==> src/rtl/pipe_pkg.sv <==
// rtl/pipe_pkg.sv - shared state encodings and constants for the pipeline hazard controller
package pipe_pkg;

    typedef enum logic {
        RUN,
        STALL
    } stall_state_e;

    typedef enum logic [1:0] {
        RUN_H,
        DRAIN,
        HALTED
    } halt_state_e;

    localparam logic [15:0] NOP_INST = 16'h1000;

    function automatic bit load_lat_ok(input int lat);
        return (lat == 1) || (lat == 2);
    endfunction

endpackage

==> src/rtl/fwd_mux.sv <==
// rtl/fwd_mux.sv - per-operand forwarding priority select (MEM, then WB, then register file)
module fwd_mux #(
    parameter int DATA_W   = 32,
    parameter int REG_AW   = 3,
    parameter int LOAD_LAT = 1,
    parameter int ZERO_REG = 0
) (
    input  logic [REG_AW-1:0] src,
    input  logic [DATA_W-1:0] rf_data,
    input  logic [REG_AW-1:0] mem_rd,
    input  logic              mem_wen,
    input  logic              mem_memread,
    input  logic [DATA_W-1:0] mem_data,
    input  logic [REG_AW-1:0] wb_rd,
    input  logic              wb_wen,
    input  logic [DATA_W-1:0] wb_data,
    output logic [DATA_W-1:0] fwd_data
);

    always_comb begin
        fwd_data = rf_data;
        if ((ZERO_REG != 0) && (src == '0)) begin
            fwd_data = '0;
        end else if (mem_wen && (mem_rd == src) && (!mem_memread || (LOAD_LAT == 1))) begin
            // with a two-cycle load the MEM-stage value is still an address, not load data
            fwd_data = mem_data;
        end else if (wb_wen && (wb_rd == src)) begin
            fwd_data = wb_data;
        end
    end

endmodule

==> src/rtl/pipe_hazard_ctrl.sv <==
// rtl/pipe_hazard_ctrl.sv - forwarding, load-use stall, redirect flush, halt drain and perf counters
module pipe_hazard_ctrl
    import pipe_pkg::*;
#(
    parameter int DATA_W   = 32,
    parameter int REG_AW   = 3,
    parameter int LOAD_LAT = 1,
    parameter int ZERO_REG = 0,
    parameter int CNT_W    = 32
) (
    input  logic              clk,
    input  logic              rst,
    input  logic [REG_AW-1:0] id_rs1,
    input  logic [REG_AW-1:0] id_rs2,
    input  logic              id_rs1_used,
    input  logic              id_rs2_used,
    input  logic              id_halt,
    input  logic [REG_AW-1:0] ex_rs1,
    input  logic [REG_AW-1:0] ex_rs2,
    input  logic [DATA_W-1:0] ex_rs1_data,
    input  logic [DATA_W-1:0] ex_rs2_data,
    input  logic [REG_AW-1:0] ex_rd,
    input  logic              ex_wen,
    input  logic              ex_memread,
    input  logic              ex_redirect,
    input  logic [REG_AW-1:0] mem_rd,
    input  logic              mem_wen,
    input  logic              mem_memread,
    input  logic [DATA_W-1:0] mem_data,
    input  logic [REG_AW-1:0] wb_rd,
    input  logic              wb_wen,
    input  logic [DATA_W-1:0] wb_data,
    input  logic              wb_halt,
    output logic [DATA_W-1:0] fwd_rs1,
    output logic [DATA_W-1:0] fwd_rs2,
    output logic              hold_pc,
    output logic              hold_d,
    output logic              kill_d,
    output logic              kill_ex,
    output logic              fetch_en,
    output logic              halted,
    output logic [CNT_W-1:0]  cnt_cycles,
    output logic [CNT_W-1:0]  cnt_stalls,
    output logic [CNT_W-1:0]  cnt_flushes
);

    if (!load_lat_ok(LOAD_LAT)) begin : g_bad_load_lat
        $error("pipe_hazard_ctrl: LOAD_LAT must be 1 or 2");
    end

    localparam logic STALL_LAST = 1'b0;

    stall_state_e stall_q, stall_d;
    halt_state_e  halt_q, halt_d;
    logic         scnt_q, scnt_d;
    logic [CNT_W-1:0] cyc_q, cyc_d, stl_q, stl_d, flu_q, flu_d;

    logic ex_load_hit, mem_load_hit, detect, stalling;

    fwd_mux #(.DATA_W(DATA_W), .REG_AW(REG_AW), .LOAD_LAT(LOAD_LAT), .ZERO_REG(ZERO_REG)) u_fwd_rs1 (
        .src(ex_rs1), .rf_data(ex_rs1_data),
        .mem_rd(mem_rd), .mem_wen(mem_wen), .mem_memread(mem_memread), .mem_data(mem_data),
        .wb_rd(wb_rd), .wb_wen(wb_wen), .wb_data(wb_data), .fwd_data(fwd_rs1)
    );

    fwd_mux #(.DATA_W(DATA_W), .REG_AW(REG_AW), .LOAD_LAT(LOAD_LAT), .ZERO_REG(ZERO_REG)) u_fwd_rs2 (
        .src(ex_rs2), .rf_data(ex_rs2_data),
        .mem_rd(mem_rd), .mem_wen(mem_wen), .mem_memread(mem_memread), .mem_data(mem_data),
        .wb_rd(wb_rd), .wb_wen(wb_wen), .wb_data(wb_data), .fwd_data(fwd_rs2)
    );

    always_comb begin
        ex_load_hit  = ex_memread && ex_wen &&
                       ((id_rs1_used && (id_rs1 == ex_rd)) || (id_rs2_used && (id_rs2 == ex_rd))) &&
                       !((ZERO_REG != 0) && (ex_rd == '0));
        mem_load_hit = (LOAD_LAT == 2) && mem_memread && mem_wen &&
                       ((id_rs1_used && (id_rs1 == mem_rd)) || (id_rs2_used && (id_rs2 == mem_rd))) &&
                       !((ZERO_REG != 0) && (mem_rd == '0));
        detect       = ex_load_hit || mem_load_hit;
        stalling     = (stall_q == STALL) || detect;
    end

    // stall sequencer; a redirect squashes the dependent instruction so any pending stall is moot
    always_comb begin
        stall_d = stall_q;
        scnt_d  = scnt_q;
        if (ex_redirect) begin
            stall_d = RUN;
            scnt_d  = 1'b0;
        end else if (stall_q == RUN) begin
            if ((LOAD_LAT == 2) && ex_load_hit) begin
                stall_d = STALL;
                scnt_d  = 1'b0;
            end
        end else if (scnt_q == STALL_LAST) begin
            stall_d = RUN;
            scnt_d  = 1'b0;
        end else begin
            scnt_d = scnt_q + 1'b1;
        end
    end

    always_comb begin
        halt_d = halt_q;
        case (halt_q)
            RUN_H:   if (id_halt && !ex_redirect && !stalling) halt_d = DRAIN;
            DRAIN:   if (wb_halt) halt_d = HALTED;
            HALTED:  halt_d = HALTED;
            default: halt_d = RUN_H;
        endcase
    end

    always_comb begin
        hold_pc  = stalling && !ex_redirect && !rst;
        hold_d   = hold_pc;
        kill_ex  = rst || ex_redirect || stalling || (halt_q == HALTED);
        kill_d   = rst || ex_redirect || (halt_q == DRAIN) || (halt_q == HALTED);
        fetch_en = rst || (halt_q == RUN_H);
        halted   = !rst && (halt_q == HALTED);
    end

    always_comb begin
        cyc_d = cyc_q;
        stl_d = stl_q;
        flu_d = flu_q;
        if ((halt_q != HALTED) && (cyc_q != '1)) cyc_d = cyc_q + 1'b1;
        if (hold_pc && (stl_q != '1))            stl_d = stl_q + 1'b1;
        if (ex_redirect && (flu_q != '1))        flu_d = flu_q + 1'b1;
    end

    always_ff @(posedge clk) begin
        if (rst) begin
            stall_q <= RUN;
            scnt_q  <= 1'b0;
            halt_q  <= RUN_H;
            cyc_q   <= '0;
            stl_q   <= '0;
            flu_q   <= '0;
        end else begin
            stall_q <= stall_d;
            scnt_q  <= scnt_d;
            halt_q  <= halt_d;
            cyc_q   <= cyc_d;
            stl_q   <= stl_d;
            flu_q   <= flu_d;
        end
    end

    assign cnt_cycles  = cyc_q;
    assign cnt_stalls  = stl_q;
    assign cnt_flushes = flu_q;

endmodule

==> config.mk <==
export PLATFORM = asap7
export DESIGN_NAME = pipe_hazard_ctrl
export DESIGN_NICKNAME = d
export VERILOG_FILES = /design/src/rtl/pipe_pkg.sv /design/src/rtl/fwd_mux.sv /design/src/rtl/pipe_hazard_ctrl.sv
export SDC_FILE = /design/constraint.sdc
export NUM_CORES = 1
export LEC_CHECK = 0
export ABC_AREA = 1
export BUFFER_PORTS_ARGS = -buffer_cell BUFx2_ASAP7_75t_R
export CAP_MARGIN = 20
export CORE_MARGIN = 1
export CORE_UTILIZATION = 53
export CORNER = TC
export DETAILED_ROUTE_END_ITERATION = 10
export PLACE_DENSITY = 0.82
export SETUP_SLACK_MARGIN = 10.0
export SYNTH_ARGS = -nofsm -noshare
export SYNTH_HDL_FRONTEND = slang
export SYNTH_SLANG_ARGS = --single-unit
==> constraint.sdc <==
# times in ps, capacitances in fF
create_clock -name clk -period 460 [get_ports clk]
set_clock_uncertainty 20 [all_clocks]
set_input_delay 46 -clock clk [delete_from_list [all_inputs] [get_ports clk]]
set_output_delay 46 -clock clk [all_outputs]
set_load 1 [all_outputs]
==> out/results.ini, run 1 <==
[route]
drtPass1Iterations = 3
antenna_left = 0
wl_per_cell_um = 2.01
vias = 10900
wl_m3_mm = 1.43
drc_errors = 0
wirelength_m2_mm = 1.12
drt-vias-per-instance = 6.85
routed_wl_mm = 3.19
wl_m4_um = 445
drtIter0Drc = 145

[placement]
place_ws_ps = 65.0
gp_congestion = 0.569
port_buffers = 325
dpl.hpwl_mm = 2.55
placed_cell_area_um2 = 152

[yosys]
yosys_register_bits = 98
synth_fp_nets = 1328
synthCells = 1167
ys.flop_type = DFFHQNx1
synth_cell_types = 35
yosys.area.top_type = DFFHQNx1
async_flop_share = 0
yosys-top-cells-area = DFFHQNx1 (22%), NAND2x1 (12%), NOR2x1 (9.6%)
syn_area_per_cell_um2 = 0.109
ys_top_cells_by_count = INVx1 (194), NAND2x1 (175), NOR2x1 (140)
synth-seq-area-share = 0.224
syn_area_um2 = 128
post-synth-top-area-fraction = 0.224
synth_most_common_cell = INVx1
yosysWarningCount = 1

[worst_hold_path]
hold_path.class = in -> reg

[clocking]
clkTransAtPathRegs_ps = 34
clock-sinks = 98
cts_resized = 0
cts_root_buf = BUFx4
postCtsSetupBuffers = 0
insertion_delay_ps = 71
clock_path_buffers = 2
cts_made_buffers = 9
cts_tree = done
h-tree-depth = 3

[sta]
slew_headroom = 0.347
tightest_slew_ps = 209
fin_crit_ps = 403
worst_slack_ps = 57.0
hold_viol_final = 0
slew_viol_final = 0
period_share = 0.876
grt_setup_unrepaired = no
setup_viol = 0
finalSetupTns_ps = 0
fmax_mhz = 2480

[pwr]
combPwrFrac = 0.270
p_clk_frac = 0.285
leakage_uw = 0.138
power_switching_uw = 174
p_int_uw = 396
p_sw_frac = 0.305
ir_drop_mv = 1.58
p_seq_frac = 0.445
power.density_mw_per_mm2 = 3690

[job]
drv_cap = 0

[floorplan]
die_h_um = 17.5
num_rows = 57
fp.dieW_um = 17.5
core_area_um2 = 238
pin_count = 327
dieArea_um2 = 307
start_util = 0.537

[setup_path]
endpoint = cnt_stalls[29]
required_ps = 502
r2r_cells = 9
worstPathArrival_ps = 445
crit_type = reg -> reg
startpoint = cnt_stalls[0]
cp-end-kind = register
reg2reg_setup_slack_ps = 57
reg2reg_from = cnt_stalls[0]
critPathLaunchType = register
rr_endpoint = cnt_stalls[29]
crit_fanout = 14

[global_route]
grt_pass1_wl_mm = 4.95
grt_pass1_vias = 10300
grt-ovfl-total = 0
grt_max_degree = 65
grt_usage = 0.122

[final_layout]
drive_above_1_share = 0.375
area_growth_syn_to_layout_pct = 21.2
n_fill_cell = 1330
finish.instance_area_um2 = 155
antennaDiodeCount = 0
final_nets = 1634

[status]
status = complete, no violations

-- logic make-up after synthesis --
kind of cell              share of synthesized area
buffers and inverters                         0.108
and+or+nand+nor                               0.359
AOI/OAI and AO/OA                             0.265
DFF                                           0.224
xor gates and xnor gates                     0.0439
-- layout make-up --
cell class,count,area [um2],area share
repair buffers,342,25.3,0.163
clock inverters,3,0.744,0.00480
clock buffers,12,1.55,0.00998
multi-input cells,806,85.4,0.552
inverters,216,9.91,0.0640
well taps,114,3.32,0.0215
flip-flops and latches,98,28.6,0.185
-- power by group through the flow --
stage          Combinational, uW  Clock (uW)  Sequential, uW
2_1_floorplan               97.2           0             265
3_3_place_gp                 152           0             266
3_5_place_dp                 153           0             266
4_1_cts                      154         163             254
5_1_grt                      161         170             254
6_report                     154         163             254
-- worst min-delay path by stage --
| stage | from | end | depth (start not counted) |
|---|---|---|---|
| after floorplan | cnt_flushes[31] | cnt_flushes[31] | 1 |
| after global placement | cnt_flushes[31] | cnt_flushes[31] | 1 |
| after detailed placement | cnt_flushes[31] | cnt_flushes[31] | 1 |
| after CTS | rst | cnt_cycles[12] | 4 |
| after global routing | id_halt | halt_q[0] | 5 |
| final | rst | cnt_cycles[12] | 4 |
-- critical path, cell delays in order, from the launching register on --
cell      delay, ps
DFFHQNx1         76
NOR2x2           30
NAND2x2          24
NOR2x2           21
NAND3x2          31
NOR3x2           26
AOI21x1          68
INVx4            49
NAND2x1          27
AOI21x1          13
-- stage by stage --
step	cells	hold slack (ps)	total power, uW	util
5_1_grt	1591	10.4	585	0.651
2_1_floorplan	1167	32.0	363	-
3_5_place_dp	1572	34.4	419	0.640
3_3_place_gp	1572	33.1	418	0.640
4_1_cts	1591	8.60	572	0.651
6_report	1591	9.38	571	0.651
-- sequential cells by signal, summed over array words and instances (netlist names) --
| name | cells |
|---|---|
| cnt_stalls | 32 |
| cnt_cycles | 32 |
| cnt_flushes | 32 |
| halt_q | 2 |
-- layout by cell type (no fill, tap or decap), types with 12 or more instances in the layout --
master      n
AND3x1     38
AOI21x1    72
OAI21x1    39
NOR2x1    140
AO21x1     44
OA21x2     71
AND4x1     12
NOR3x1     12
INVx2      20
INVx1     193
XOR2x2     31
BUFx2     330
NAND2x1   175
AOI22x1    64
AND2x2     46
NAND3x1    18
DFFHQNx1   98
-- what timing repair did --
| action | in CTS | in global routing |
|---|---|---|
| hold endpoints to repair | 2 | 0 |
| hold buffers | 4 | 0 |
| setup endpoints to repair | 0 | 0 |
-- per-layer routing --
| layer | vias to the layer above | track usage | share of wire |
|---|---|---|---|
| M7 | - | 0 | 0 |
| M6 | 0 | 0 | 0 |
| M5 | 0 | 0.0384 | 0.062 |
| M4 | 213 | 0.0532 | 0.14 |
| M3 | 751 | 0.235 | 0.45 |
| M2 | 5607 | 0.272 | 0.35 |
| M1 | 4329 | - | - |
No activity file was read; power rests on OpenSTA's default activity.
==> run 2, diff against run 1 <==
--- a/config.mk
+++ b/config.mk
@@ -9,10 +9,10 @@
 export BUFFER_PORTS_ARGS = -buffer_cell BUFx2_ASAP7_75t_R
 export CAP_MARGIN = 20
 export CORE_MARGIN = 1
-export CORE_UTILIZATION = 53
+export CORE_UTILIZATION = 50
 export CORNER = TC
 export DETAILED_ROUTE_END_ITERATION = 10
-export PLACE_DENSITY = 0.82
+export PLACE_DENSITY = 0.78
 export SETUP_SLACK_MARGIN = 10.0
 export SYNTH_ARGS = -nofsm -noshare
 export SYNTH_HDL_FRONTEND = slang
==> out/results.ini, run 2 (synthesis gave the netlist of run 1 again) <==
[clocking]
cts_made_buffers = 9  ; unchanged
clock-sinks = 98  ; unchanged
clkTransAtPathRegs_ps = 30  ; was 34 ps
cts_tree = done  ; unchanged
cts_resized = 0  ; unchanged
clock_path_buffers = 2  ; unchanged
insertion_delay_ps = 70  ; was 71 ps
cts_root_buf = BUFx4  ; unchanged
h-tree-depth = 3  ; unchanged

[placement]
dp_cells = 1575  ; was 1572
placed_cell_area_um2 = 152  ; about the same
port_buffers = 325  ; unchanged
dpl.hpwl_mm = 2.59  ; was 2.55 mm
gp_congestion = 0.578  ; was 0.569
place_ws_ps = 87.3  ; was 65.0 ps

[sta]
tightest_slew_ps = 253  ; was 209 ps
fmax_mhz = 2640  ; was 2480 MHz
setup_viol = 0  ; unchanged
slew_headroom = 0.210  ; was 0.347
finalSetupTns_ps = 0  ; unchanged
fin_crit_ps = 379  ; was 403 ps
hold_viol_final = 0  ; unchanged
worst_slack_ps = 81.0  ; was 57.0 ps
period_share = 0.824  ; was 0.876
grt_setup_unrepaired = no  ; unchanged
slew_viol_final = 0  ; unchanged

[final_layout]
final_nets = 1635  ; was 1634
final_common_cell = BUFx2  ; unchanged
n_fill_cell = 1429  ; was 1330
area_growth_syn_to_layout_pct = 21.0  ; was 21.2%
mostFrequentLayoutCells = BUFx2 (331), INVx1 (193), NAND2x1 (175)  ; was BUFx2 (330), INVx1 (193), NAND2x1 (175)
antennaDiodeCount = 0  ; unchanged
instances_no_fill = 1595  ; was 1591
drive_above_1_share = 0.376  ; was 0.375
finalCoreUtilization = 0.620  ; was 0.651
finish.instance_area_um2 = 155  ; about the same

[setup_path]
crit_type = reg -> reg  ; unchanged
required_ps = 500  ; was 502 ps
critPathSlowestCell = DFFHQNx1  ; unchanged
crit_fanout = 14  ; unchanged
critPathLaunchType = register  ; unchanged
cp-end-kind = register  ; unchanged
max_stage_delay_ps = 75  ; was 76 ps
path_cells = NOR2x2, NAND2x2, NOR2x2, NAND3x2, NOR3x2, AOI21x1, INVx4, NAND2x1, AOI21x1  ; unchanged
worstPathArrival_ps = 419  ; was 445 ps

[route]
wl_per_cell_um = 2.02  ; was 2.01 um
vias = 10900  ; about the same
drtPass1Iterations = 4  ; was 3
drc_errors = 0  ; unchanged
wl_m3_mm = 1.46  ; was 1.43 mm
routed_wl_mm = 3.23  ; was 3.19 mm
antenna_left = 0  ; unchanged
drt-vias-per-instance = 6.82  ; was 6.85
wl_m4_um = 431  ; was 445 um
wirelength_m2_mm = 1.17  ; was 1.12 mm
drtIter0Drc = 151  ; was 145

[floorplan]
pin_count = 327  ; unchanged
die_h_um = 18.0  ; was 17.5 um
fp.dieW_um = 18.0  ; was 17.5 um
core_area_um2 = 249  ; was 238 um2
start_util = 0.512  ; was 0.537
num_rows = 58  ; was 57
dieArea_um2 = 323  ; was 307 um2

[pwr]
combPwrFrac = 0.279  ; was 0.270
power_switching_uw = 174  ; about the same
ir_drop_mv = 1.40  ; was 1.58 mV
p_int_uw = 379  ; was 396 uW
leakage_uw = 0.138  ; about the same
p_clk_frac = 0.261  ; was 0.285
p_seq_frac = 0.460  ; was 0.445
power.density_mw_per_mm2 = 3570  ; was 3690 mW/mm2
p_sw_frac = 0.314  ; was 0.305

[global_route]
grt_usage = 0.116  ; was 0.122
grt-ovfl-total = 0  ; unchanged
grt_pass1_wl_mm = 4.93  ; was 4.95 mm
grt_max_degree = 56  ; was 65
grt_pass1_vias = 9945  ; was 10300

[status]
status = complete, no violations  ; unchanged

[job]
drv_cap = 0  ; unchanged

[worst_hold_path]
hold_path.class = in -> reg  ; unchanged

## run 2: path summary, 6_finish.rpt
path	cells after the start	slack, ps	from	to
max	9	81	cnt_stalls[0]	cnt_stalls[29]
min	4	10	rst	cnt_cycles[26]
max reg2reg	9	81	cnt_stalls[0]	cnt_stalls[29]
min reg2reg	1	33	cnt_flushes[31]	cnt_flushes[31]
## run 2: metal layers
metal	track usage	up-vias	part of all wire
M5	0.0317	0	0.053
M4	0.0482	210	0.13
M2	0.264	5586	0.36
M6	0	0	0
M1	-	4332	-
M7	0	-	0
M3	0.223	744	0.45
## run 2: what timing repair did
action / in CTS / in global routing
setup buffers: 0 / 0
hold buffers: 4 / 0
hold endpoints to repair: 2 / 0
## run 2: critical path: cells and delay by family, from the launching register on
family                 cells  cell delay, ps
AND/OR/NAND/NOR            6             158
flip-flops                 1              75
buffers and inverters      1              44
AO/OA/AOI/OAI              2              66
## run 2: stage by stage
stage	hold WS, ps	power, uW
global route	9.85	568
finish	9.90	552
floorplan	32.0	363
detailed placement	33.9	419
CTS	10.2	555
global placement	33.2	418
## run 2: power by group through the flow
stage                     Combinational, uW  Sequential [uW]  Clock [uW]
after floorplan                        97.2              265           0
after global placement                  153              266           0
after detailed placement                154              266           0
after CTS                               155              254         146
after global routing                    161              254         153
final                                   154              254         144
## run 2: layout make-up
| cell class | instances | area (um2) | area share |
|---|---|---|---|
| clock buffers | 12 | 1.18 | 0.00764 |
| clock inverters | 4 | 0.642 | 0.00415 |
| inverters | 216 | 9.91 | 0.0642 |
| multi-input cells | 806 | 85.4 | 0.553 |
| flip-flops and latches | 98 | 28.6 | 0.185 |
| well taps | 116 | 3.38 | 0.0219 |
| repair buffers | 343 | 25.4 | 0.165 |
